The PDK used here is ASAP7 with modified .lib files: the timing, capacitance and power values were changed, while the .lef, .gds and wire RC files are unchanged. All results below are for the modified .lib, and differ from what the original PDK gives.

==> config.mk <==
export PLATFORM = asap7
export DESIGN_NAME = muldiv_seq_ctrl
export DESIGN_NICKNAME = d
export VERILOG_FILES = /design/src/rtl/muldiv_seq_ctrl.sv
export SDC_FILE = /design/constraint.sdc
export NUM_CORES = 1
export LEC_CHECK = 0
export BC_NLDM_LIB_FILES = /design/modified/asap7sc7p5t_AO_RVT_FF_nldm_211120.lib /design/modified/asap7sc7p5t_INVBUF_RVT_FF_nldm_220122.lib /design/modified/asap7sc7p5t_OA_RVT_FF_nldm_211120.lib /design/modified/asap7sc7p5t_SIMPLE_RVT_FF_nldm_211120.lib /design/modified/asap7sc7p5t_SEQ_RVT_FF_nldm_220123.lib
export BUFFER_PORTS_ARGS = -buffer_cell BUFx2_ASAP7_75t_R
export CORE_MARGIN = 2
export CORE_UTILIZATION = 60
export CORNER = BC
export CTS_BUF_LIST = BUFx8_ASAP7_75t_R
export CTS_CLUSTER_DIAMETER = 30
export DETAILED_ROUTE_END_ITERATION = 6
export PLACE_DENSITY_LB_ADDON = 0.05
export SYNTH_ARGS = -nofsm -noshare
export SYNTH_HDL_FRONTEND = slang
export SYNTH_SLANG_ARGS = --single-unit
==> constraint.sdc <==
# times in ps, capacitances in fF
create_clock -name clk -period 565 [get_ports clk]
set_input_delay 113 -clock clk [delete_from_list [all_inputs] [get_ports clk]]
set_output_delay 113 -clock clk [all_outputs]
set_load 3 [all_outputs]
==> src/rtl/muldiv_seq_ctrl.sv <==
// Sequencer for RISC-V M-extension ops in EX: holds one op, stalls the pipeline,
// drives an external pipelined multiplier and runs an internal restoring divider.
module muldiv_seq_ctrl #(
  parameter int MUL_LATENCY = 2,
  parameter int CNT_W       = 6
) (
  input  logic        clk,
  input  logic        rst,
  input  logic        req_valid_i,
  input  logic [2:0]  req_op_i,
  input  logic [31:0] req_a_i,
  input  logic [31:0] req_b_i,
  input  logic [4:0]  req_rd_i,
  input  logic        flush_i,
  output logic [31:0] mul_a_o,
  output logic [31:0] mul_b_o,
  output logic [2:0]  mul_op_o,
  input  logic [31:0] mul_result_i,
  output logic        stall_o,
  output logic        busy_o,
  output logic        resp_valid_o,
  output logic [31:0] resp_result_o,
  output logic [4:0]  resp_rd_o
);

  typedef enum logic [2:0] {
    IDLE     = 3'd0,
    MUL_WAIT = 3'd1,
    DIV_RUN  = 3'd2,
    DIV_FIX  = 3'd3,
    DONE     = 3'd4
  } state_t;

  state_t state, state_nxt;

  logic [CNT_W-1:0] cnt;
  logic [2:0]       op_q;
  logic [4:0]       rd_q;
  logic [31:0]      rem_q;
  logic [31:0]      quo_q;
  logic [31:0]      dvsr_q;
  logic             neg_q_q;
  logic             neg_r_q;

  logic        accept;
  logic        req_signed;
  logic        div_by_zero;
  logic        div_ovf;
  logic [31:0] abs_a;
  logic [31:0] abs_b;
  logic [31:0] special_res;

  logic [32:0] rem_sh;
  logic        step_borrow;
  logic [31:0] step_diff;
  logic [31:0] fix_quo;
  logic [31:0] fix_rem;

  assign accept      = (state == IDLE) && req_valid_i && !flush_i;
  assign req_signed  = ~req_op_i[0];
  assign div_by_zero = (req_b_i == 32'd0);
  assign div_ovf     = req_signed && (req_a_i == 32'h8000_0000) && (req_b_i == 32'hFFFF_FFFF);

  // Operand conditioning and the two results that skip the iterative divider.
  always_comb begin
    abs_a       = req_a_i;
    abs_b       = req_b_i;
    special_res = 32'd0;
    if (req_signed && req_a_i[31]) abs_a = 32'd0 - req_a_i;
    if (req_signed && req_b_i[31]) abs_b = 32'd0 - req_b_i;
    if (div_by_zero) special_res = req_op_i[1] ? req_a_i : 32'hFFFF_FFFF;
    else if (div_ovf) special_res = req_op_i[1] ? 32'd0 : 32'h8000_0000;
  end

  // One restoring step: the shifted partial remainder needs 33 bits when the divisor is large.
  always_comb begin
    rem_sh      = {rem_q, quo_q[31]};
    step_borrow = (rem_sh < {1'b0, dvsr_q});
    step_diff   = rem_sh[31:0] - dvsr_q;
    fix_quo     = neg_q_q ? (32'd0 - quo_q) : quo_q;
    fix_rem     = neg_r_q ? (32'd0 - rem_q) : rem_q;
  end

  always_ff @(posedge clk) begin
    if (rst) state <= IDLE;
    else     state <= state_nxt;
  end

  always_comb begin
    state_nxt    = state;
    stall_o      = 1'b0;
    resp_valid_o = 1'b0;
    case (state)
      IDLE: begin
        if (accept) begin
          if (!req_op_i[2])                state_nxt = MUL_WAIT;
          else if (div_by_zero || div_ovf) state_nxt = DONE;
          else                             state_nxt = DIV_RUN;
        end
      end
      MUL_WAIT: if (cnt == '0) state_nxt = DONE;
      DIV_RUN:  if (cnt == '0) state_nxt = DIV_FIX;
      DIV_FIX:  state_nxt = DONE;
      DONE:     state_nxt = IDLE;
      default:  state_nxt = IDLE;
    endcase
    stall_o      = !flush_i && (accept || (state == MUL_WAIT) ||
                                (state == DIV_RUN) || (state == DIV_FIX));
    resp_valid_o = (state == DONE) && !flush_i;
    if (flush_i) state_nxt = IDLE;
  end

  // Datapath registers; a flush freezes them so a killed op leaves no trace in resp_*.
  always_ff @(posedge clk) begin
    if (rst) begin
      cnt           <= '0;
      op_q          <= 3'd0;
      rd_q          <= 5'd0;
      rem_q         <= 32'd0;
      quo_q         <= 32'd0;
      dvsr_q        <= 32'd0;
      neg_q_q       <= 1'b0;
      neg_r_q       <= 1'b0;
      mul_a_o       <= 32'd0;
      mul_b_o       <= 32'd0;
      mul_op_o      <= 3'd0;
      busy_o        <= 1'b0;
      resp_result_o <= 32'd0;
      resp_rd_o     <= 5'd0;
    end else begin
      busy_o <= (state_nxt != IDLE);
      if (!flush_i) begin
        case (state)
          IDLE: begin
            if (accept) begin
              op_q <= req_op_i;
              rd_q <= req_rd_i;
              if (!req_op_i[2]) begin
                mul_a_o  <= req_a_i;
                mul_b_o  <= req_b_i;
                mul_op_o <= req_op_i;
                cnt      <= CNT_W'(MUL_LATENCY - 1);
              end else if (div_by_zero || div_ovf) begin
                resp_result_o <= special_res;
                resp_rd_o     <= req_rd_i;
              end else begin
                rem_q   <= 32'd0;
                quo_q   <= abs_a;
                dvsr_q  <= abs_b;
                neg_q_q <= req_signed && (req_a_i[31] ^ req_b_i[31]);
                neg_r_q <= req_signed && req_a_i[31];
                cnt     <= CNT_W'(31);
              end
            end
          end
          MUL_WAIT: begin
            cnt <= cnt - CNT_W'(1);
            if (cnt == '0) begin
              resp_result_o <= mul_result_i;
              resp_rd_o     <= rd_q;
            end
          end
          DIV_RUN: begin
            cnt <= cnt - CNT_W'(1);
            if (step_borrow) begin
              rem_q <= rem_sh[31:0];
              quo_q <= {quo_q[30:0], 1'b0};
            end else begin
              rem_q <= step_diff;
              quo_q <= {quo_q[30:0], 1'b1};
            end
          end
          DIV_FIX: begin
            resp_result_o <= op_q[1] ? fix_rem : fix_quo;
            resp_rd_o     <= rd_q;
          end
          default: ;
        endcase
      end
    end
  end

endmodule
==> asap7_excerpts/config.mk <==
# From asap7/config.mk (excerpt)
# The design's config.mk overrides what is set with ?=.
export DONT_USE_CELLS          = *x1p*_ASAP7* *xp*_ASAP7*
export DONT_USE_CELLS          += SDF* ICG*
export IO_PLACER_H             ?= M4
export IO_PLACER_V             ?= M5
export PLACE_DENSITY ?= 0.60
export MIN_ROUTING_LAYER       ?= M2
export MIN_CLK_ROUTING_LAYER   ?= M4
export MAX_ROUTING_LAYER       ?= M7
==> asap7_excerpts/tech.lef <==
# From asap7/lef/asap7_tech_1x_201209.lef (excerpt)
LAYER M2
  TYPE ROUTING ;
  DIRECTION HORIZONTAL ;
  WIDTH 0.018 ;
  PITCH 0.045 0.036 ;
END M2
LAYER M3
  TYPE ROUTING ;
  DIRECTION VERTICAL ;
  PITCH 0.036 ;
  WIDTH 0.018 ;
END M3
LAYER M4
  TYPE ROUTING ;
  DIRECTION HORIZONTAL ;
  PITCH 0.048 ;
  WIDTH 0.024 ;
END M4
LAYER M5
  TYPE ROUTING ;
  DIRECTION VERTICAL ;
  PITCH 0.048 ;
  WIDTH 0.024 ;
END M5
LAYER M6
  TYPE ROUTING ;
  DIRECTION HORIZONTAL ;
  PITCH 0.064 ;
  WIDTH 0.032 ;
END M6
LAYER M7
  TYPE ROUTING ;
  DIRECTION VERTICAL ;
  PITCH 0.064 ;
  WIDTH 0.032 ;
  TYPE ROUTING ;
  DIRECTION VERTICAL ;
END M7
# From asap7/lef/asap7sc7p5t_28_R_1x_220121a.lef (excerpt)
SITE asap7sc7p5t
  CLASS CORE ;
  SIZE 0.054 BY 0.270 ;
END asap7sc7p5t
==> asap7_excerpts/setRC.tcl <==
# From asap7/setRC.tcl (excerpt)
# kohm/um and fF/um, for estimates until the routed wires are extracted.
set_layer_rc -layer M2 -resistance 4.62311E-02 -capacitance 1.84542E-01
set_layer_rc -layer M3 -resistance 3.63251E-02 -capacitance 1.53955E-01
set_layer_rc -layer M4 -resistance 2.03083E-02 -capacitance 1.89434E-01
set_layer_rc -layer M5 -resistance 1.93005E-02 -capacitance 1.71593E-01
set_layer_rc -layer M6 -resistance 1.18619E-02 -capacitance 1.76146E-01
set_layer_rc -layer M7 -resistance 1.25311E-02 -capacitance 1.47030E-01
set_wire_rc -signal -resistance 3.23151E-02 -capacitance 1.73323E-01
set_wire_rc -clock -resistance 5.13971E-02 -capacitance 1.44549E-01
==> asap7_excerpts/modified/cells.lib <==
/* modified .lib: these are not the original PDK's values */
/* An excerpt, not the whole library; the values are the modified ones that the flow read. It holds,
   for a selection of cell families, the type with the most total area after synthesis of run 1. It
   also covers part of the worst setup path after layout of run 1. Some of that path's arcs have
   their delay table, with only the index points near the path's slews and loads. Where several
   tables fit an arc's edges, the slowest sets its delay; tables that set no delay on this path are
   left out. The other tables are samples, cut to their first index points. All files have the units
   and conditions of the first. Everything else is left out. */
/* /design/modified/asap7sc7p5t_AO_RVT_FF_nldm_211120.lib (modified) */
library (asap7sc7p5t_AO_RVT_FF_nldm_211120) {
  delay_model : table_lookup;
  capacitive_load_unit (1,ff);
  leakage_power_unit : "1pW";
  time_unit : "1ps";
  voltage_unit : "1V";
  nom_voltage : 0.77;
  lu_table_template (delay_template_7x7_x1) {
    variable_1 : input_net_transition;
    variable_2 : total_output_net_capacitance;
  }
  cell (AO21x1_ASAP7_75t_R) {
    area : 0.08748;
    leakage_power () {
      value : 122.202;
    }
    pin (Y) {
      direction : output;
      function : "(A1 * A2) + (B)";
      timing () {
        related_pin : "A1";
        timing_sense : positive_unate;
        timing_type : combinational;
        cell_rise (delay_template_7x7_x1) {
          index_1 ("5, 10");
          index_2 ("0.72, 1.44, 2.88");
          values ( \
            "12.4286, 14.7214, 18.8281", \
            "13.3135, 15.6101, 19.7114" \
          );
        }
      }
    }
    pin (A1) {
      direction : input;
      capacitance : 0.558007;
    }
    pin (A2) {
      direction : input;
      capacitance : 0.570756;
    }
    pin (B) {
      direction : input;
      capacitance : 0.571017;
    }
  }
}
/* /design/modified/asap7sc7p5t_INVBUF_RVT_FF_nldm_220122.lib (modified) */
library (asap7sc7p5t_INVBUF_RVT_FF_nldm_211120) {
  lu_table_template (delay_template_7x7_x1) {
    variable_1 : input_net_transition;
    variable_2 : total_output_net_capacitance;
  }
  cell (BUFx2_ASAP7_75t_R) {
    area : 0.0729;
    leakage_power () {
      value : 98.2858;
    }
    pin (Y) {
      direction : output;
      function : "A";
      timing () {
        related_pin : "A";
        timing_sense : positive_unate;
        timing_type : combinational;
        cell_fall (delay_template_7x7_x1) {
          index_1 ("5, 10, 20");
          index_2 ("2.88, 5.76");
          values ( \
            "17.01, 21.1689", \
            "18.7972, 22.9241", \
            "22.2135, 26.3434" \
          );
        }
      }
    }
    pin (A) {
      direction : input;
      capacitance : 0.496256;
    }
  }
  cell (INVx1_ASAP7_75t_R) {
    area : 0.04374;
    leakage_power () {
      value : 47.6197;
    }
    pin (Y) {
      direction : output;
      function : "!A";
      timing () {
        related_pin : "A";
        timing_sense : negative_unate;
        timing_type : combinational;
        cell_rise (delay_template_7x7_x1) {
          index_1 ("5, 10, 20");
          index_2 ("0.72, 1.44, 2.88");
          values ( \
            "7.67061, 10.5873, 16.2985", \
            "9.85347, 13.0709, 18.7564", \
            "12.9426, 17.2164, 23.9507" \
          );
        }
      }
    }
    pin (A) {
      direction : input;
      capacitance : 0.594833;
    }
  }
}
/* /design/modified/asap7sc7p5t_OA_RVT_FF_nldm_211120.lib (modified) */
library (asap7sc7p5t_OA_RVT_FF_nldm_211120) {
  lu_table_template (delay_template_7x7_x1) {
    variable_1 : input_net_transition;
    variable_2 : total_output_net_capacitance;
  }
  power_lut_template (power_template_7x7_x1) {
    variable_1 : input_transition_time;
    variable_2 : total_output_net_capacitance;
  }
  cell (OA211x2_ASAP7_75t_R) {
    area : 0.11664;
    leakage_power () {
      value : 79.1064;
    }
    pin (Y) {
      direction : output;
      function : "(A1 * B * C) + (A2 * B * C)";
      timing () {
        related_pin : "B";
        timing_sense : positive_unate;
        timing_type : combinational;
        when : "(A1 * A2 * C)";
        cell_fall (delay_template_7x7_x1) {
          index_1 ("5, 10, 20");
          index_2 ("1.44, 2.88");
          values ( \
            "25.5709, 28.4498", \
            "27.1545, 30.0301", \
            "30.2822, 33.1619" \
          );
        }
      }
      internal_power () {
        related_pin : "C";
        when : "(!A1 * A2 * B)";
        rise_power (power_template_7x7_x1) {
          index_1 ("5, 10, 20");
          index_2 ("1.44, 2.88");
          values ( \
            "0.341038, 0.349954", \
            "0.337875, 0.346489", \
            "0.33395, 0.341227" \
          );
        }
      }
    }
    pin (A1) {
      direction : input;
      capacitance : 0.562813;
    }
    pin (A2) {
      direction : input;
      capacitance : 0.593236;
    }
    pin (B) {
      direction : input;
      capacitance : 0.454498;
    }
    pin (C) {
      direction : input;
      capacitance : 0.465151;
    }
  }
}
/* /design/modified/asap7sc7p5t_SIMPLE_RVT_FF_nldm_211120.lib (modified) */
library (asap7sc7p5t_SIMPLE_RVT_FF_nldm_250407) {
  lu_table_template (delay_template_7x7) {
    variable_1 : input_net_transition;
    variable_2 : total_output_net_capacitance;
  }
  power_lut_template (power_template_7x7) {
    variable_1 : input_transition_time;
    variable_2 : total_output_net_capacitance;
  }
  cell (AND2x2_ASAP7_75t_R) {
    area : 0.08748;
    cell_leakage_power : 108.754;
    leakage_power () {
      value : 108.754;
    }
    pin (Y) {
      direction : output;
      function : "(A * B)";
      timing () {
        related_pin : "A";
        timing_sense : positive_unate;
        timing_type : combinational;
        cell_rise (delay_template_7x7) {
          index_1 ("5, 10");
          index_2 ("1.44, 2.88, 5.76");
          values ( \
            "15.0996, 17.6851, 22.1451", \
            "16.1074, 18.6905, 23.1446" \
          );
        }
      }
    }
    pin (A) {
      direction : input;
      capacitance : 0.441111;
    }
    pin (B) {
      direction : input;
      capacitance : 0.450069;
    }
  }
  cell (MAJx2_ASAP7_75t_R) {
    area : 0.13122;
    cell_leakage_power : 185.336;
    leakage_power () {
      value : 185.336;
    }
    pin (Y) {
      direction : output;
      function : "(A * B) + (A * C) + (B * C)";
      timing () {
        related_pin : "A";
        timing_sense : positive_unate;
        timing_type : combinational;
        cell_rise (delay_template_7x7) {
          index_1 ("5, 10");
          index_2 ("1.44, 2.88");
          values ( \
            "25.4536, 29.3916", \
            "27.6658, 31.5978" \
          );
        }
      }
    }
    pin (A) {
      direction : input;
      capacitance : 0.514869;
    }
    pin (B) {
      direction : input;
      capacitance : 0.975546;
    }
    pin (C) {
      direction : input;
      capacitance : 0.840107;
    }
  }
  cell (NAND2x1_ASAP7_75t_R) {
    area : 0.08748;
    cell_leakage_power : 104.423;
    leakage_power () {
      value : 104.423;
    }
    pin (Y) {
      direction : output;
      function : "(!A) + (!B)";
      internal_power () {
        related_pin : "B";
        rise_power (power_template_7x7) {
          index_1 ("5, 10, 20");
          index_2 ("0.72, 1.44, 2.88");
          values ( \
            "0.432517, 0.472881, 0.509813", \
            "0.394481, 0.429501, 0.470234", \
            "0.381034, 0.401984, 0.43009" \
          );
        }
      }
    }
    pin (A) {
      direction : input;
      capacitance : 0.949502;
    }
    pin (B) {
      direction : input;
      capacitance : 0.950884;
    }
  }
  cell (NAND2x2_ASAP7_75t_R) {
    area : 0.1458;
    pin (Y) {
      direction : output;
      function : "(!A) + (!B)";
      timing () {
        related_pin : "B";
        timing_sense : negative_unate;
        timing_type : combinational;
        cell_fall (delay_template_7x7) {
          index_1 ("20, 40");
          index_2 ("1.44, 2.88, 5.76");
          values ( \
            "13.0286, 17.1833, 23.773", \
            "15.5808, 21.1319, 29.8862" \
          );
        }
      }
    }
    pin (A) {
      direction : input;
      capacitance : 1.8472;
    }
    pin (B) {
      direction : input;
      capacitance : 1.95515;
    }
  }
  cell (NOR2x1_ASAP7_75t_R) {
    area : 0.08748;
    cell_leakage_power : 56.4237;
    leakage_power () {
      value : 56.4237;
    }
    pin (Y) {
      direction : output;
      function : "(!A * !B)";
      timing () {
        related_pin : "A";
        timing_sense : negative_unate;
        timing_type : combinational;
        cell_rise (delay_template_7x7) {
          index_1 ("5, 10");
          index_2 ("0.72, 1.44, 2.88");
          values ( \
            "10.4339, 13.3389, 19.0207", \
            "12.3081, 15.3058, 21.016" \
          );
        }
      }
    }
    pin (A) {
      direction : input;
      capacitance : 1.11123;
    }
    pin (B) {
      direction : input;
      capacitance : 1.12627;
    }
  }
  cell (OR3x1_ASAP7_75t_R) {
    area : 0.08748;
    cell_leakage_power : 64.0699;
    leakage_power () {
      value : 64.0699;
    }
    pin (Y) {
      direction : output;
      function : "(A) + (B) + (C)";
      timing () {
        related_pin : "B";
        timing_sense : positive_unate;
        timing_type : combinational;
        cell_fall (delay_template_7x7) {
          index_1 ("20, 40, 80");
          index_2 ("1.44, 2.88, 5.76, 11.52");
          values ( \
            "39.0476, 45.6966, 57.2352, 78.5813", \
            "44.6586, 51.5254, 63.2727, 84.7387", \
            "53.377, 60.3899, 72.2895, 94.0229" \
          );
        }
      }
    }
    pin (A) {
      direction : input;
      capacitance : 0.732138;
    }
    pin (B) {
      direction : input;
      capacitance : 0.686769;
    }
    pin (C) {
      direction : input;
      capacitance : 0.72382;
    }
  }
  cell (OR4x1_ASAP7_75t_R) {
    area : 0.10206;
    pin (Y) {
      direction : output;
      function : "(A) + (B) + (C) + (D)";
      timing () {
        related_pin : "B";
        timing_sense : positive_unate;
        timing_type : combinational;
        cell_fall (delay_template_7x7) {
          index_1 ("20, 40");
          index_2 ("1.44, 2.88");
          values ( \
            "46.3234, 53.6604", \
            "52.5034, 59.9514" \
          );
        }
      }
      timing () {
        related_pin : "C";
        timing_sense : positive_unate;
        timing_type : combinational;
        cell_fall (delay_template_7x7) {
          index_1 ("20, 40, 80");
          index_2 ("1.44, 2.88, 5.76");
          values ( \
            "47.6376, 54.9852, 67.3482", \
            "52.4478, 59.8875, 72.382", \
            "59.8152, 67.4959, 80.248" \
          );
        }
      }
    }
    pin (A) {
      direction : input;
      capacitance : 0.735762;
    }
    pin (B) {
      direction : input;
      capacitance : 0.687282;
    }
    pin (C) {
      direction : input;
      capacitance : 0.685814;
    }
    pin (D) {
      direction : input;
      capacitance : 0.706096;
    }
  }
  cell (TIELOx1_ASAP7_75t_R) {
    area : 0.04374;
    cell_leakage_power : 1.72956;
    leakage_power () {
      value : 1.72956;
    }
    pin (L) {
      direction : output;
      function : "0";
    }
  }
  cell (XNOR2x2_ASAP7_75t_R) {
    area : 0.16038;
    cell_leakage_power : 171.345;
    leakage_power () {
      value : 171.345;
    }
    pin (Y) {
      direction : output;
      function : "(A * B) + (!A * !B)";
      timing () {
        related_pin : "A";
        timing_sense : non_unate;
        timing_type : combinational;
        cell_rise (delay_template_7x7) {
          index_1 ("5, 10, 20");
          index_2 ("1.44, 2.88, 5.76");
          values ( \
            "28.6147, 31.7437, 37.3614", \
            "30.2092, 33.3456, 38.9577", \
            "32.9998, 36.1323, 41.7588" \
          );
        }
      }
    }
    pin (A) {
      direction : input;
      capacitance : 1.00648;
    }
    pin (B) {
      direction : input;
      capacitance : 0.943336;
    }
  }
}
/* /design/modified/asap7sc7p5t_SEQ_RVT_FF_nldm_220123.lib (modified) */
library (asap7sc7p5t_SEQ_RVT_FF_nldm_220123) {
  lu_table_template (delay_template_7x7) {
    variable_1 : input_net_transition;
    variable_2 : total_output_net_capacitance;
  }
  power_lut_template (passive_power_template_7x1) {
    variable_1 : input_transition_time;
  }
  cell (DFFHQNx1_ASAP7_75t_R) {
    area : 0.2916;
    leakage_power () {
      value : 138.642;
    }
    pin (QN) {
      direction : output;
      function : "IQN";
      timing () {
        related_pin : "CLK";
        timing_sense : non_unate;
        timing_type : rising_edge;
        cell_rise (delay_template_7x7) {
          index_1 ("5, 10");
          index_2 ("0.72, 1.44");
          values ( \
            "51.3074, 56.371", \
            "53.6983, 58.7013" \
          );
        }
      }
    }
    pin (CLK) {
      direction : input;
      capacitance : 0.428048;
      internal_power () {
        when : "(!D * !QN)";
        fall_power (passive_power_template_7x1) {
          index_1 ("5, 10");
          values ( \
            "1.00731, 0.999183" \
          );
        }
      }
    }
    pin (D) {
      direction : input;
      capacitance : 0.509507;
    }
    ff (IQN,IQNN) {
      clocked_on : "CLK";
      next_state : "!D";
    }
  }
}
The following results are with the modified .lib, not the original.
Word level (Yosys, flattened, before mapping)
Index checks and enable logic that the tools add are counted.

Add/sub/neg operators: 6. $lt $le $gt $ge: 1. Equal/unequal tests: 12. Mux-type cells: 40. Bitwise logic cells: 5. Reduce and logical (&&, ||, !) cells: 28.

Operator list (count): 2-to-1 mux 32 bit (20); one-hot mux 32 bit (2 select lines) (2); subtractor 1 x 32 -> 32 bit, first input constant (4); one-hot mux 32 bit (3 select lines) (1); == test 32 bit, second input constant (2); < comparator 33 x 32 -> 1 bit (1); logical NOT 32 bit (1); subtractor 32 bit (1); 2-to-1 mux 5 bit (4); 2-to-1 mux 3 bit (6); 2-to-1 mux 6 bit (3); one-hot mux 5 bit (3 select lines) (1); one-hot mux 3 bit (4 select lines) (1); one-hot mux 6 bit (2 select lines) (1); AND reduction 5 bit (2); logical AND 1 bit (9); AND reduction 4 bit (2); == test 3 x 2 -> 1 bit, second input constant (2); logical NOT 6 bit (1); inequality test 2 bit, second input constant (3); AND reduction 6 bit (1); nonzero test 3 bit (2); subtractor 6 x 1 -> 6 bit, second input constant (1); logical OR 1 bit (4); other kinds (12) (17).

Register bits after elaboration: 218. Input bits: 108. Output and inout bits: 107. Word-level logic and storage cells: 107.

Logic depth before layout (Yosys ltp)
Gate-level depths: netlist of run 1.

Depth in word-level cells: 10. Mapped depth: 13. Depth with buffers taken out: 13.

Worst setup path after synthesis of run 1
No wires, ideal clock.

Path type: input to register. From: in req_a_i[4]. To: reg resp_result_o[21]. Library setup time: 14.9 ps. Arrival time: 532.8 ps. Data required time: 550.1 ps. Setup slack: 17.3 ps. Stages: 12. Path buffers: 2. Path through: OR5x1 -> OR5x2 -> OR4x2 -> OR2x2 -> OAI21x1 -> NAND2x2 -> OA21x2 -> OR2x2 -> BUFx6f -> BUFx12f -> OR4x1 -> OA211x2.

Longest elaborated chain between the ends: 9. Elaborated cells on any way between the ends: 12. Those cells by class: eq/ne (2); mux (6); reduce/logical (4).

RTL lines: start: declaration (line 11) `input logic [31:0] req_a_i,`; == test 32 bit (*) (line 62) `assign div_ovf = req_signed && (req_a_i == 32'h8000_0000) && (req_b_i == 32'hFFFF_FFFF);`; logical AND 1 bit (*) (2 in a row) (line 62); 2-to-1 mux 32 bit (line 72) `else if (div_ovf) special_res = req_op_i[1] ? 32'd0 : 32'h8000_0000;`; 2-to-1 mux 32 bit (line 71) `if (div_by_zero) special_res = req_op_i[1] ? req_a_i : 32'hFFFF_FFFF;`; 2-to-1 mux 32 bit (line 143) `end else if (div_by_zero || div_ovf) begin`; 2-to-1 mux 32 bit (line 138) `if (!req_op_i[2]) begin`; 2-to-1 mux 32 bit (line 135) `if (accept) begin`; one-hot mux 32 bit (3 select lines) (line 133) `case (state)`; end signal: assignment (line 144) `resp_result_o <= special_res;`; end signal: assignment (line 159) `resp_result_o <= mul_result_i;`; end signal: assignment (line 174) `resp_result_o <= op_q[1] ? fix_rem : fix_quo;`; end: declaration (line 22) `output logic [31:0] resp_result_o,`.

Every way passes the cells marked *; elsewhere a longest branch is shown, timed or not. The select of a mux whose other input is x is not followed. A chain may end at the register's enable or synchronous reset.

Worst setup path after layout of run 1
From: in req_b_i[3]. To: reg resp_result_o[24].

Longest elaborated chain between the ends: 8. Elaborated cells on any way between the ends: 12. Those cells by class: eq/ne (2); mux (6); reduce/logical (4).

RTL lines: start: declaration (line 12) `input logic [31:0] req_b_i,`; == test 32 bit (line 62); logical AND 1 bit (line 62); 2-to-1 mux 32 bit (line 72); 2-to-1 mux 32 bit (line 71); 2-to-1 mux 32 bit (line 143); 2-to-1 mux 32 bit (line 138); 2-to-1 mux 32 bit (line 135); one-hot mux 32 bit (3 select lines) (line 133).

Several ways; a longest one is shown, not always the timed one. The select of a mux whose other input is x is not followed.

Use of the excerpt's cells after synthesis of run 1
Instances and area: DFFHQNx1 (count 217, total area 63.277 um^2); OA211x2 (count 189, total area 22.045 um^2); NAND2x1 (count 200, total area 17.496 um^2); XNOR2x2 (count 104, total area 16.680 um^2); AO21x1 (count 147, total area 12.860 um^2); BUFx2 (count 159, total area 11.591 um^2); INVx1 (count 164, total area 7.173 um^2); OR3x1 (count 79, total area 6.911 um^2); AND2x2 (count 77, total area 6.736 um^2); NOR2x1 (count 48, total area 4.199 um^2); OR4x1 (count 30, total area 3.062 um^2); MAJx2 (count 21, total area 2.756 um^2); NAND2x2 (count 1, total area 0.146 um^2); TIELOx1 (count 1, total area 0.044 um^2); types not in the excerpt (26) (count 473, total area 54.267 um^2); all cells (count 1910, total area 229.241 um^2).

Cell delays on the worst setup path of the routed design of run 1
Loads are pin plus wire capacitance. Wire resistance can move a delay away from a plain table lookup.

Path type: input to register. Input arrival: 113.0 ps.

Arc by arc: BUFx2 (timing arc A->Y, edges fall->fall, wire delay to the input 0.0 ps, slew at the input 0.2 ps, output load 3.68 fF, cell delay 16.3 ps, arrival at the output 129.4 ps); OR5x1 (timing arc D->Y, edges fall->fall, wire delay to the input 0.2 ps, slew at the input 13.9 ps, output load 2.53 fF, cell delay 61.6 ps, arrival at the output 191.2 ps); OR4x1 (timing arc B->Y, edges fall->fall, wire delay to the input 0.5 ps, slew at the input 33.4 ps, output load 2.05 fF, cell delay 53.5 ps, arrival at the output 245.3 ps); OR4x1 (timing arc C->Y, edges fall->fall, wire delay to the input 0.1 ps, slew at the input 27.2 ps, output load 2.96 fF, cell delay 56.9 ps, arrival at the output 302.3 ps); OR3x1 (timing arc B->Y, edges fall->fall, wire delay to the input 0.5 ps, slew at the input 34.2 ps, output load 4.31 fF, cell delay 55.3 ps, arrival at the output 358.1 ps); OAI21x1 (timing arc B->Y, edges fall->rise, wire delay to the input 0.5 ps, slew at the input 42.9 ps, output load 3.71 fF, cell delay 18.2 ps, arrival at the output 376.8 ps); NAND2x2 (timing arc B->Y, edges rise->fall, wire delay to the input 0.3 ps, slew at the input 28.6 ps, output load 1.44 fF, cell delay 14.1 ps, arrival at the output 391.2 ps); OA21x2 (timing arc A2->Y, edges fall->fall, wire delay to the input 0.1 ps, slew at the input 18.1 ps, output load 3.71 fF, cell delay 24.2 ps, arrival at the output 415.6 ps); OR2x2 (timing arc B->Y, edges fall->fall, wire delay to the input 0.2 ps, slew at the input 14.7 ps, output load 1.17 fF, cell delay 29.1 ps, arrival at the output 444.9 ps); BUFx6f (timing arc A->Y, edges fall->fall, wire delay to the input 0.1 ps, slew at the input 12.1 ps, output load 34.97 fF, cell delay 21.0 ps, arrival at the output 466.0 ps); OR4x1 (timing arc A->Y, edges fall->fall, wire delay to the input 19.1 ps, slew at the input 69.1 ps, output load 0.56 fF, cell delay 54.6 ps, arrival at the output 539.6 ps); OA211x2 (timing arc B->Y, edges fall->fall, wire delay to the input 0.0 ps, slew at the input 15.6 ps, output load 0.56 fF, cell delay 27.1 ps, arrival at the output 566.8 ps).

Arrival time: 566.9 ps. Data required time: 629.1 ps. Setup slack: 62.3 ps.

The following results are with the modified .lib, not the original.
==> out/summary.txt, run 1 <==
=================================================================================================
# Max-Cap Violations ...............................................................            0
Arr. time, crit path ...............................................................       567 ps
Antenna viol nets, final ...........................................................            0
TritonCTS clock tree ...............................................................         done
Slowest cell on crit path .......................................................... OR5x1_ASAP7_75t_R
Routed via count divided by cell count .............................................        8.424
Placed cell count ..................................................................        2,135
Synth Warn # .......................................................................            1
GRT Overall Usage ..................................................................       12.58%
Setup repair after global routing missed its margin ................................        false
Largest net degree at the start of global routing ..................................           93
Cells traversed along the worst timing path ........................................ BUFx2, OR5x1, OR4x1, OR4x1, OR3x1, OAI21x1, NAND2x2, OA21x2, OR2x2, BUFx6f, OR4x1, OA211x2
Proportion of synthesized flip-flops having asynchronous set or reset ..............           0%
Startpoint of the worst-slack reg-to-reg timing path ...............................    rem_q[20]
Most instantiated flip-flop cell in the synthesis netlist .......................... DFFHQNx1_ASAP7_75t_R
Cell seen most often among critical-path stages .................................... OR4x1_ASAP7_75t_R
Leakage power of the design ........................................................     191.8 nW
Die height ......................................................................... 23.55 microns
Number of clock buffers inserted by TritonCTS ......................................           27
Max-slew violation count ...........................................................            0
Worst hold-check path type .........................................................   reg -> reg
DR DRC count .......................................................................            0
Layout cell share with drive strength beyond 1 .....................................       44.32%
Power per cell area ................................................................ 7448 nW/um^2
Peak VDD IR ........................................................................     2.941 mV
Horizontal extent of the die ....................................................... 23.55 microns
Area enclosed by the die boundary ..................................................  554.4 sq um
Number of distinct library cell variants in the gate-level netlist after synthesis .           40
Summed instance area of the synthesized netlist ....................................  229.2 sq um
Worst Clk Skew .....................................................................     4.350 ps
Placement row count ................................................................           71
Count of endpoints failing hold in the final timing report .........................            0
Leading cell types in the layout, fill and taps excluded ........................... DFFHQNx1_ASAP7_75t_R (216), BUFx2_ASAP7_75t_R (213), NAND2x1_ASAP7_75t_R (199)
I/O Buffers ........................................................................          213
Class of the most critical setup path ..............................................    in -> reg
Worst Max-Slew Pin Slew ............................................................     241.6 ps
Number of hold buffers added after CTS .............................................            0
Max Freq ...........................................................................     1989 MHz
Area of combinational cells with multiple inputs ...................................  146.6 sq um
Minimum setup slack after placement ................................................    -8.478 ps
Launch instance of the worst min-delay path ........................................ resp_rd_o[0]
GR Overflow Total ..................................................................            0
Fin cells ..........................................................................        2,184
Total number of H-tree levels ......................................................            1
First-pass GRT wire length ......................................................... 9012 microns
CTS Root Buffer Type ............................................................... BUFx8_ASAP7_75t_R
Worst-skew pair later-pin latency ..................................................        69 ps
Most common library cell in the layout ignoring fill and taps ...................... DFFHQNx1_ASAP7_75t_R
Top area cells in the synthesized netlist .......................................... DFFHQNx1_ASAP7_75t_R (28%), OA211x2_ASAP7_75t_R (9.6%), NAND2x1_ASAP7_75t_R (7.6%)
M3 wirelength from detailed routing ................................................ 2576 microns
Number of buffers on the longest clock path ........................................            3
DR vias ............................................................................       18,400
Routability Congestion .............................................................       0.6075
Layout overhead on the synthesized area ............................................       7.403%
Total routed wire length on the M2 layer ........................................... 2359 microns
Post-synthesis cell type with the largest combined area ............................ DFFHQNx1_ASAP7_75t_R
Final setup slack of the worst path ................................................     62.27 ps
Register bit total from synthesis ..................................................          217
Finish-stage setup viols ...........................................................            0
Status ............................................................................. finished, final reports clean
Number of detailed-routing iterations run before antenna repair ....................            4
Required time of the worst setup path ..............................................       629 ps
Stage delay of the slowest cell on the critical path ...............................        62 ps
Area of the core ...................................................................  373.7 sq um
Clock transition at the registers of the reported paths ............................        12 ps
Crit path capture type .............................................................         flop
Category of the worst setup path launch point ......................................    input pin
Vias in the first global route .....................................................       15,780
Post-layout utilization of the core ................................................       65.89%
Number of instances in the synthesized netlist .....................................        1,910
Filler instances ...................................................................        2,110
Worst Path Max Fanout ..............................................................           36
Synthesized net count ..............................................................        2,019
Iteration-0 DRC Markers ............................................................          622
Number of gates resized after CTS ..................................................            0
Fraction of post-synthesis cell area in the top cell type by area ..................       27.60%
Origin of the worst setup path .....................................................   req_b_i[3]
Post-route cell area ...............................................................  246.2 sq um
Tmin final .........................................................................     502.7 ps
Post-CTS setup repair buffer count .................................................            0
Placed standard-cell area ..........................................................  240.0 sq um
Max_slew headroom ..................................................................       24.50%
Wire length per cell ............................................................... 2.810 microns
Total half-perimeter wirelength after legalization and detailed placement .......... 4712 microns
Final period util ..................................................................       88.98%
Power Total ........................................................................     1.834 mW
WL final ........................................................................... 6136 microns
Mean Syn Cell Area ................................................................. 0.1200 sq um
Initial cell density of the core ...................................................       61.34%
Ports ..............................................................................          215
Number of sinks on the clock net ...................................................          217
Ant. Diodes ........................................................................            0
Sequential standard cell area ......................................................  63.29 sq um
Length of routed M4 wiring .........................................................  991 microns
Net count, final ...................................................................        2,131
Part of the Yosys area used for sequential elements ................................       27.60%
=================================================================================================
Yosys cell counts (2+ instances only):
| library cell | number |
|---|---|
| INVx1_ASAP7_75t_R | 164 |
| OR4x1_ASAP7_75t_R | 30 |
| AND4x1_ASAP7_75t_R | 32 |
| AOI21x1_ASAP7_75t_R | 33 |
| AND5x1_ASAP7_75t_R | 11 |
| NOR2x1_ASAP7_75t_R | 48 |
| AO22x1_ASAP7_75t_R | 8 |
| MAJx2_ASAP7_75t_R | 21 |
| OR2x2_ASAP7_75t_R | 38 |
| AO221x1_ASAP7_75t_R | 17 |
| AO21x1_ASAP7_75t_R | 147 |
| OAI21x1_ASAP7_75t_R | 31 |
| AOI211x1_ASAP7_75t_R | 10 |
| XOR2x2_ASAP7_75t_R | 56 |
| XNOR2x2_ASAP7_75t_R | 104 |
| AND2x2_ASAP7_75t_R | 77 |
| BUFx2_ASAP7_75t_R | 159 |
| OR5x1_ASAP7_75t_R | 2 |
| BUFx12f_ASAP7_75t_R | 2 |
| DFFHQNx1_ASAP7_75t_R | 217 |
| OR3x1_ASAP7_75t_R | 79 |
| AND3x1_ASAP7_75t_R | 71 |
| OA33x2_ASAP7_75t_R | 2 |
| OAI22x1_ASAP7_75t_R | 3 |
| OA211x2_ASAP7_75t_R | 189 |
| OA21x2_ASAP7_75t_R | 124 |
| NAND2x1_ASAP7_75t_R | 200 |
| AO32x1_ASAP7_75t_R | 23 |
critical path, delay by kind of cell:
kind	cells	cell delay [ps]
compound gates	3	70
simple gates	7	325
buf+inv	2	37
where the power goes:
| group | total, mW | switching, mW | internal, mW |
|---|---|---|---|
| sequential | 0.879 | 0.0300 | 0.849 |
| clock | 0.481 | 0.199 | 0.282 |
| combinational | 0.474 | 0.191 | 0.283 |
| total | 1.83 | 0.419 | 1.41 |
per-stage QoR:
step / setup TNS (ps) / hold slack [ps]
2_1_floorplan: 0 / 52.54
5_1_grt: 0 / 57.01
3_3_place_gp: -0.09598 / 54.31
6_report: 0 / 54.87
4_1_cts: 0 / 55.47
3_5_place_dp: -60.61 / 54.53
sequential cells by signal (all words and copies together) (netlist names):
register / cells
op_q: 1
resp_result_o: 32
busy_o: 1
rd_q: 5
neg_q_q: 1
mul_a_o: 32
state: 3
mul_b_o: 32
neg_r_q: 1
mul_op_o: 2
quo_q: 32
cnt: 6
dvsr_q: 32
resp_rd_o: 5
rem_q: 32
logic make-up (layout without fill, tap and decap cells):
| group | after synthesis | count (layout) | share of synthesized area [%] |
|---|---|---|---|
| simple gates | 593 | 593 | 23.28 |
| fa+ha+maj | 22 | 22 | 1.291 |
| compound gates | 591 | 591 | 28.13 |
| xor+xnor | 160 | 160 | 11.19 |
| other cells | 1 | 1 | 0.01908 |
| flops | 217 | 217 | 27.60 |
| buf+inv | 326 | 458 | 8.478 |
cell type report:
type | count | share of cell area [%]
clock buffers | 29 | 2.061
clock inverters | 20 | 0.4619
inverters | 164 | 2.931
multi-input cells | 1366 | 59.53
flip-flops and latches | 217 | 25.71
well taps | 142 | 1.682
tie cells | 1 | 0.01777
repair buffers | 245 | 7.609
path summary, 6_finish.rpt:
kind,endpoint,slack [ps],depth (start not counted)
setup / recovery,resp_result_o[24],62,12
hold / removal,resp_rd_o[0],55,1
setup reg to reg,rem_q[20],109,10
hold reg to reg,resp_rd_o[0],55,1
layer usage:
layer | up-vias | track usage (%) | share of wire, %
M1 | 6876 | - | -
M2 | 9907 | 31.18 | 38
M3 | 1438 | 22.05 | 42
M4 | 176 | 5.883 | 16
M5 | 0 | 2.773 | 3.4
M6 | 0 | 0 | 0
M7 | - | 0 | 0
(Power assumes the default switching activity.)
==> inputs of run 2 (changes only) <==
--- a/config.mk
+++ b/config.mk
@@ -8,7 +8,7 @@
 export BC_NLDM_LIB_FILES = /design/modified/asap7sc7p5t_AO_RVT_FF_nldm_211120.lib /design/modified/asap7sc7p5t_INVBUF_RVT_FF_nldm_220122.lib /design/modified/asap7sc7p5t_OA_RVT_FF_nldm_211120.lib /design/modified/asap7sc7p5t_SIMPLE_RVT_FF_nldm_211120.lib /design/modified/asap7sc7p5t_SEQ_RVT_FF_nldm_220123.lib
 export BUFFER_PORTS_ARGS = -buffer_cell BUFx2_ASAP7_75t_R
 export CORE_MARGIN = 2
-export CORE_UTILIZATION = 60
+export CORE_UTILIZATION = 45
 export CORNER = BC
 export CTS_BUF_LIST = BUFx8_ASAP7_75t_R
 export CTS_CLUSTER_DIAMETER = 30
==> constraint.sdc (replaced) <==
# times in ps, capacitances in fF
create_clock -name clk -period 565 [get_ports clk]
set_input_delay 113 -clock clk [delete_from_list [all_inputs] [get_ports clk]]
set_output_delay 113 -clock clk [all_outputs]
set_load 0.5 [all_outputs]
The following results are with the modified .lib, not the original.
==> run 2 against run 1 <==
  * Global-route usage fell by 2.0 points
  * Clock-buffer cell count rose by 8
  * Register-to-register slack improved by 3 ps
  * Cell count rose by 1.5%
  * Setup slack improved by 0.17 ps
==> out/summary.txt, run 2 (synthesis results as in run 1) <==
========================================================================================
Status .................................................................... finished, final reports clean
Category of the worst setup path launch point .............................    input pin
Worst hold-check path type ................................................   reg -> reg
Post-route cell area ......................................................  248.8 sq um
Net count, final ..........................................................        2,140
Leakage power of the design ...............................................     193.6 nW
Reg-to-reg slack, setup ...................................................       111 ps
Switching part of the total ...............................................       21.81%
Filler instances ..........................................................        2,743
Worst Path Max Fanout .....................................................           27
Final sum of negative setup slack .........................................         0 ps
Area of the core ..........................................................  504.6 sq um
Vias in the first global route ............................................       15,730
I/O Buffers ...............................................................          213
Worst-skew pair later-pin latency .........................................        68 ps
# Max-Cap Violations ......................................................            0
Final period util .........................................................       88.95%
Clock transition at the registers of the reported paths ...................        12 ps
Number of clock buffers inserted by TritonCTS .............................           29
DR vias ...................................................................       18,310
Arr. time, crit path ......................................................       567 ps
DR DRC count ..............................................................            0
TritonCTS clock tree ......................................................         done
Min-Delay Endpoint ........................................................ resp_rd_o[2]
Total number of H-tree levels .............................................            1
Total half-perimeter wirelength after legalization and detailed placement . 4937 microns
Horizontal extent of the die .............................................. 26.57 microns
Fraction of power consumed by combinational cells .........................        24.5%
Wire length per cell ...................................................... 2.919 microns
Hold Slack ................................................................     55.21 ps
Minimum setup slack after placement .......................................    0.2748 ps
GR Overflow Total .........................................................            0
Class of the most critical setup path .....................................    in -> reg
Layout cell share with drive strength beyond 1 ............................       44.88%
Launch instance of the worst min-delay path ............................... resp_rd_o[2]
GRT Overall Usage .........................................................       10.58%
Final setup slack of the worst path .......................................     62.45 ps
Ports .....................................................................          215
Power Total ...............................................................     1.901 mW
Max-slew violation count ..................................................            0
Post-CTS setup repair buffer count ........................................            0
Area enclosed by the die boundary .........................................  706.0 sq um
Max Freq ..................................................................     1990 MHz
Routed via count divided by cell count ....................................        8.261
Tmin final ................................................................     502.6 ps
Number of detailed-routing iterations run before antenna repair ...........            4
Power per cell area ....................................................... 7640 nW/um^2
Max_slew headroom .........................................................       29.05%
Count of endpoints failing hold in the final timing report ................            0
Origin of the worst setup path ............................................   req_b_i[4]
Ant. Diodes ...............................................................            0
Largest net degree at the start of global routing .........................           89
Placed standard-cell area .................................................  241.3 sq um
Seq pwr share .............................................................        46.2%
First-pass GRT wire length ................................................ 9446 microns
Peak VDD IR ...............................................................     2.674 mV
Sequential standard cell area .............................................  63.29 sq um
Worst Max-Slew Pin Slew ...................................................     227.0 ps
Startpoint of the worst-slack reg-to-reg timing path ......................     state[1]
Antenna viol nets, final ..................................................            0
Routability Congestion ....................................................       0.5909
Required time of the worst setup path .....................................       630 ps
Most common library cell in the layout ignoring fill and taps ............. DFFHQNx1_ASAP7_75t_R
Worst hold stages .........................................................            1
Layout overhead on the synthesized area ...................................       8.529%
Crit path capture type ....................................................         flop
Number of buffers on the longest clock path ...............................            3
Number of sinks on the clock net ..........................................          217
Share of power burned in the clock network ................................        29.2%
CTS Root Buffer Type ...................................................... BUFx8_ASAP7_75t_R
Endpoint of the most critical register-to-register path ...................  mul_a_o[29]
Number of hold buffers added after CTS ....................................            0
Setup repair after global routing missed its margin .......................        false
FF-to-FF path depth .......................................................            8
Worst Clk Skew ............................................................     3.611 ps
Iteration-0 DRC Markers ...................................................          344
Die height ................................................................ 26.57 microns
Area of combinational cells with multiple inputs ..........................  146.6 sq um
Placement row count .......................................................           83
Initial cell density of the core ..........................................       45.43%
Finish-stage setup viols ..................................................            0
WL final .................................................................. 6468 microns
Sw Pwr ....................................................................    0.4146 mW
Internal power consumption ................................................     1.486 mW
Number of gates resized after CTS .........................................            0
Leading cell types in the layout, fill and taps excluded .................. DFFHQNx1_ASAP7_75t_R (216), BUFx2_ASAP7_75t_R (213), NAND2x1_ASAP7_75t_R (199)
========================================================================================
run 2: cell types whose count changed in the layout (fill, tap and decap cells not counted):
| cell | delta |
|---|---|
| BUFx8_ASAP7_75t_R | +8 |
| BUFx3_ASAP7_75t_R | +7 |
| INVx1_ASAP7_75t_R | -7 |
| INVx4_ASAP7_75t_R | -2 |
| CKINVDCx5p33_ASAP7_75t_R | +1 |
| INVx2_ASAP7_75t_R | +1 |
| INVx3_ASAP7_75t_R | +1 |
| INVx5_ASAP7_75t_R | -1 |
run 2: worst max path at each step:
stage	to	slack [ps]	depth (start not counted)
floorplan	resp_result_o[21]	17	12
global placement	resp_result_o[17]	2	12
detailed placement	resp_result_o[17]	0.3	12
CTS	rem_q[3]	86	11
global route	resp_result_o[17]	66	12
finish	resp_result_o[17]	62	12
run 2: area by class of cell:
| class | instances | area share [%] |
|---|---|---|
| Inverter | 164 | 2.901 |
| Sequential cell | 217 | 25.44 |
| Timing Repair Buffer | 252 | 7.777 |
| Multi-Input combinational cell | 1366 | 58.91 |
| Clock buffer | 37 | 2.602 |
| Clock inverter | 13 | 0.4044 |
| Tap cell | 166 | 1.946 |
| Tie cell | 1 | 0.01758 |
run 2: worst max-delay path, stage by stage:
cell and delay (ps):
BUFx2_ASAP7_75t_R 13, OR5x1_ASAP7_75t_R 61, OR4x1_ASAP7_75t_R 54, OR4x1_ASAP7_75t_R 57, OR3x1_ASAP7_75t_R 56, OAI21x1_ASAP7_75t_R 18, NAND2x2_ASAP7_75t_R 15, OA21x2_ASAP7_75t_R 24
OR2x2_ASAP7_75t_R 31, BUFx6f_ASAP7_75t_R 18, OR4x1_ASAP7_75t_R 56, OA211x2_ASAP7_75t_R 27
run 2: metrics by stage:
step | cells | util [%]
final | 2216 | 49.30
after global routing | 2216 | 49.30
after CTS | 2216 | 49.30
after detailed placement | 2166 | 47.82
after global placement | 2166 | 47.82
after floorplan | 1910 | -
run 2: power groups by stage:
stage	sequential (mW)	clock, mW	combinational (mW)
after detailed placement	0.902	0	0.464
final	0.878	0.556	0.467
after global placement	0.902	0	0.463
after global routing	0.879	0.582	0.483
after floorplan	0.890	0	0.397
after CTS	0.878	0.562	0.465
run 2: layer usage:
layer	GRT usage [%]	wire, microns	vias up	part of all wire (%)
M6	0	0	0	0
M3	18.65	2747	1072	42
M1	-	-	6893	-
M2	27.10	2815	10190	44
M7	0	0	-	0
M4	4.000	710	153	11
M5	2.097	194	2	3.0
==> inputs of run 3 (changes only) <==
--- a/config.mk
+++ b/config.mk
@@ -5,10 +5,13 @@
 export SDC_FILE = /design/constraint.sdc
 export NUM_CORES = 1
 export LEC_CHECK = 0
+export ABC_AREA = 1
 export BC_NLDM_LIB_FILES = /design/modified/asap7sc7p5t_AO_RVT_FF_nldm_211120.lib /design/modified/asap7sc7p5t_INVBUF_RVT_FF_nldm_220122.lib /design/modified/asap7sc7p5t_OA_RVT_FF_nldm_211120.lib /design/modified/asap7sc7p5t_SIMPLE_RVT_FF_nldm_211120.lib /design/modified/asap7sc7p5t_SEQ_RVT_FF_nldm_220123.lib
 export BUFFER_PORTS_ARGS = -buffer_cell BUFx2_ASAP7_75t_R
+export CELL_PAD_IN_SITES_DETAIL_PLACEMENT = 1
+export CELL_PAD_IN_SITES_GLOBAL_PLACEMENT = 2
 export CORE_MARGIN = 2
-export CORE_UTILIZATION = 45
+export CORE_UTILIZATION = 39
 export CORNER = BC
 export CTS_BUF_LIST = BUFx8_ASAP7_75t_R
 export CTS_CLUSTER_DIAMETER = 30
The following results are with the modified .lib, not the original.
==> run 3 against run 2 <==
  * Wire length up 19%
  * Worst hold slack worse by 6.0 ps
  * Setup slack better by 87 ps
  * Die area up 22%
  * Synthesized cell count rose by 14%
  * First-iteration DRC count is 17% higher
  * Sequential share of layout area is 2.1 points lower
==> out/summary.txt, run 3 <==
=================================================================================================
Number of instances in the synthesized netlist .....................................        2,178
Routed via count divided by cell count .............................................        7.713
Number of buffers on the longest clock path ........................................            3
Summed instance area of the synthesized netlist ....................................  250.9 sq um
Synthesized net count ..............................................................        2,287
First-pass GRT wire length ......................................................... 11,180 microns
Startpoint of the worst-slack reg-to-reg timing path ...............................    rem_q[17]
GR Overflow Total ..................................................................            0
Status ............................................................................. finished, final reports clean
Setup repair after global routing missed its margin ................................        false
Net count, final ...................................................................        2,417
Worst hold-check path type .........................................................    in -> reg
Worst hold stages ..................................................................            2
Initial cell density of the core ...................................................       39.54%
Cell seen most often among critical-path stages .................................... OAI21x1_ASAP7_75t_R
Total number of H-tree levels ......................................................            1
Arr. time, crit path ...............................................................       466 ps
Total half-perimeter wirelength after legalization and detailed placement .......... 6148 microns
Most common library cell in the layout ignoring fill and taps ...................... INVx1_ASAP7_75t_R
Leading cell types in the layout, fill and taps excluded ........................... INVx1_ASAP7_75t_R (281), OA21x2_ASAP7_75t_R (234), AOI21x1_ASAP7_75t_R (230)
Number of hold buffers added after CTS .............................................            0
Worst Max-Slew Pin Slew ............................................................     260.8 ps
Placed standard-cell area ..........................................................  263.8 sq um
Top area cells in the synthesized netlist .......................................... DFFHQNx1_ASAP7_75t_R (25%), AOI21x1_ASAP7_75t_R (11%), OA21x2_ASAP7_75t_R (9.5%)
DR vias ............................................................................       19,780
Area of the core ...................................................................  634.6 sq um
I/O Buffers ........................................................................          213
Bufs and invs on worst path ........................................................            1
Post-layout utilization of the core ................................................       42.73%
Routability Congestion .............................................................       0.5820
Endpoint of the most critical register-to-register path ............................     rem_q[3]
Fraction of post-synthesis cell area in the top cell type by area ..................       25.22%
Stage delay of the slowest cell on the critical path ...............................        83 ps
Family of cells with the greatest summed delay on the critical path ................ compound AO/OA/AOI/OAI gates
Ports ..............................................................................          215
Leakage power of the design ........................................................     208.3 nW
Peak VDD IR ........................................................................     2.867 mV
Internal power consumption .........................................................     1.492 mW
Most common library cells after synthesis .......................................... INVx1_ASAP7_75t_R (274), OA21x2_ASAP7_75t_R (234), AOI21x1_ASAP7_75t_R (230)
Number of sinks on the clock net ...................................................          217
Library cell with the highest instance count after synthesis ....................... INVx1_ASAP7_75t_R
Max Freq ...........................................................................     2406 MHz
Required time of the worst setup path ..............................................       615 ps
Proportion of synthesized flip-flops having asynchronous set or reset ..............           0%
FF-to-FF path depth ................................................................           11
Layout cell share with drive strength beyond 1 .....................................       36.21%
Tmin final .........................................................................     415.6 ps
Part of the Yosys area used for sequential elements ................................       25.22%
Number of distinct library cell variants in the gate-level netlist after synthesis .           45
Placement row count ................................................................           93
Class of the most critical setup path ..............................................   reg -> reg
Launch instance of the worst min-delay path ........................................  req_a_i[26]
Register bit total from synthesis ..................................................          217
Clock transition at the registers of the reported paths ............................        12 ps
Area enclosed by the die boundary ..................................................  862.2 sq um
Final period util ..................................................................       73.55%
Worst Path Max Fanout ..............................................................           27
TritonCTS clock tree ...............................................................         done
DR DRC count .......................................................................            0
Max-slew violation count ...........................................................            0
Fraction of power consumed by combinational cells ..................................        28.0%
Ant. Diodes ........................................................................            0
Switching part of the total ........................................................       24.52%
Vias in the first global route .....................................................       18,070
Max_slew headroom ..................................................................       18.51%
Power per cell area ................................................................ 7292 nW/um^2
Antenna viol nets, final ...........................................................            0
Reg-to-reg slack, setup ............................................................       149 ps
Wire length per cell ............................................................... 2.993 microns
# Max-Cap Violations ...............................................................            0
Layout overhead on the synthesized area ............................................       8.066%
Iteration-0 DRC Markers ............................................................          402
Slowest cell on crit path .......................................................... DFFHQNx1_ASAP7_75t_R
Mean Syn Cell Area ................................................................. 0.1152 sq um
Most instantiated flip-flop cell in the synthesis netlist .......................... DFFHQNx1_ASAP7_75t_R
GRT Overall Usage ..................................................................       10.34%
Worst-skew pair later-pin latency ..................................................        75 ps
Count of endpoints failing hold in the final timing report .........................            0
Number of clock buffers inserted by TritonCTS ......................................           30
Post-synthesis cell type with the largest combined area ............................ DFFHQNx1_ASAP7_75t_R
Crit path capture type .............................................................         flop
Post-route cell area ...............................................................  271.1 sq um
CTS Root Buffer Type ............................................................... BUFx8_ASAP7_75t_R
Horizontal extent of the die ....................................................... 29.36 microns
Sw Pwr .............................................................................    0.4848 mW
Finish-stage setup viols ...........................................................            0
Final sum of negative setup slack ..................................................         0 ps
Share of power burned in the clock network .........................................        27.6%
Category of the worst setup path launch point ......................................         flop
Worst Clk Skew .....................................................................     7.820 ps
Post-CTS setup repair buffer count .................................................            0
Cells traversed along the worst timing path ........................................ INVx1, NAND2x1, OAI21x1, AO21x1, AOI21x1, OAI21x1, AOI21x1, OAI21x1, NOR2x1, OAI21x1, AOI21x1
WL final ........................................................................... 7674 microns
Synth Warn # .......................................................................            1
Die height ......................................................................... 29.36 microns
Number of detailed-routing iterations run before antenna repair ....................            4
Number of gates resized after CTS ..................................................            0
Seq pwr share ......................................................................        44.4%
Min-Delay Endpoint .................................................................  mul_a_o[26]
Number of gates on the worst path with buffers counted .............................           11
Largest net degree at the start of global routing ..................................           70
=================================================================================================
==> run 3: cell types whose count changed after synthesis, sizes merged, moves of 43 or more <==
cell and change:
AND2 +98, AO21 +70, AOI21 +197, INV +123, NAND2 -90, NOR2 +43
OA21 +110, OA211 -186, OAI21 +108, OR3 -80, XNOR2 -63
==> run 3: how the worst max path moves through the flow <==
| stage | from | end | slack (ps) |
|---|---|---|---|
| after floorplan | req_a_i[4] | resp_rd_o[3] | 219 |
| after global placement | req_a_i[0] | resp_result_o[7] | 135 |
| after detailed placement | req_a_i[0] | resp_result_o[7] | 131 |
| after CTS | rem_q[17] | rem_q[0] | 150 |
| after global routing | rem_q[17] | rem_q[0] | 132 |
| final | rem_q[17] | rem_q[3] | 149 |
==> run 3: power by group through the flow <==
| stage | Sequential [mW] | Combinational [mW] | Clock, mW |
|---|---|---|---|
| floorplan | 0.892 | 0.478 | 0 |
| global placement | 0.902 | 0.550 | 0 |
| detailed placement | 0.902 | 0.553 | 0 |
| CTS | 0.878 | 0.554 | 0.554 |
| global route | 0.879 | 0.576 | 0.575 |
| finish | 0.878 | 0.553 | 0.546 |
==> run 3: kinds of logic after synthesis <==
group,share of synthesized area [%]
flops,25.22
fa+ha+maj,0.1859
buf+inv,10.13
xor+xnor,6.653
other cells,0.01743
simple gates,18.72
compound gates,39.07
==> run 3: layout make-up <==
class / count / area (sq um)
clock buffers: 34 / 5.949
clock inverters: 21 / 1.443
fillers: 4297 / 363.4
inverters: 287 / 12.89
multi-input cells: 1528 / 162.2
flip-flops and latches: 217 / 63.28
well taps: 233 / 6.794
tie cells: 1 / 0.04374
repair buffers: 243 / 18.56
==> run 3: metal layers <==
layer | vias up | track usage, % | wire (microns)
M1 | 7556 | - | -
M2 | 11170 | 27.02 | 3527
M3 | 899 | 18.12 | 3195
M4 | 147 | 3.768 | 745
M5 | 2 | 1.738 | 206
M6 | 0 | 0 | 0
M7 | - | 0 | 0
==> run 3: per-stage QoR <==
stage	instances	setup slack (ps)	hold WS [ps]	power, mW
after floorplan	2178	219.3	50.81	1.370
after global placement	2509	134.6	52.29	1.451
after detailed placement	2509	130.5	52.77	1.455
after CTS	2564	149.6	45.06	1.985
after global routing	2564	132.0	42.82	2.030
final	2564	149.4	49.20	1.977
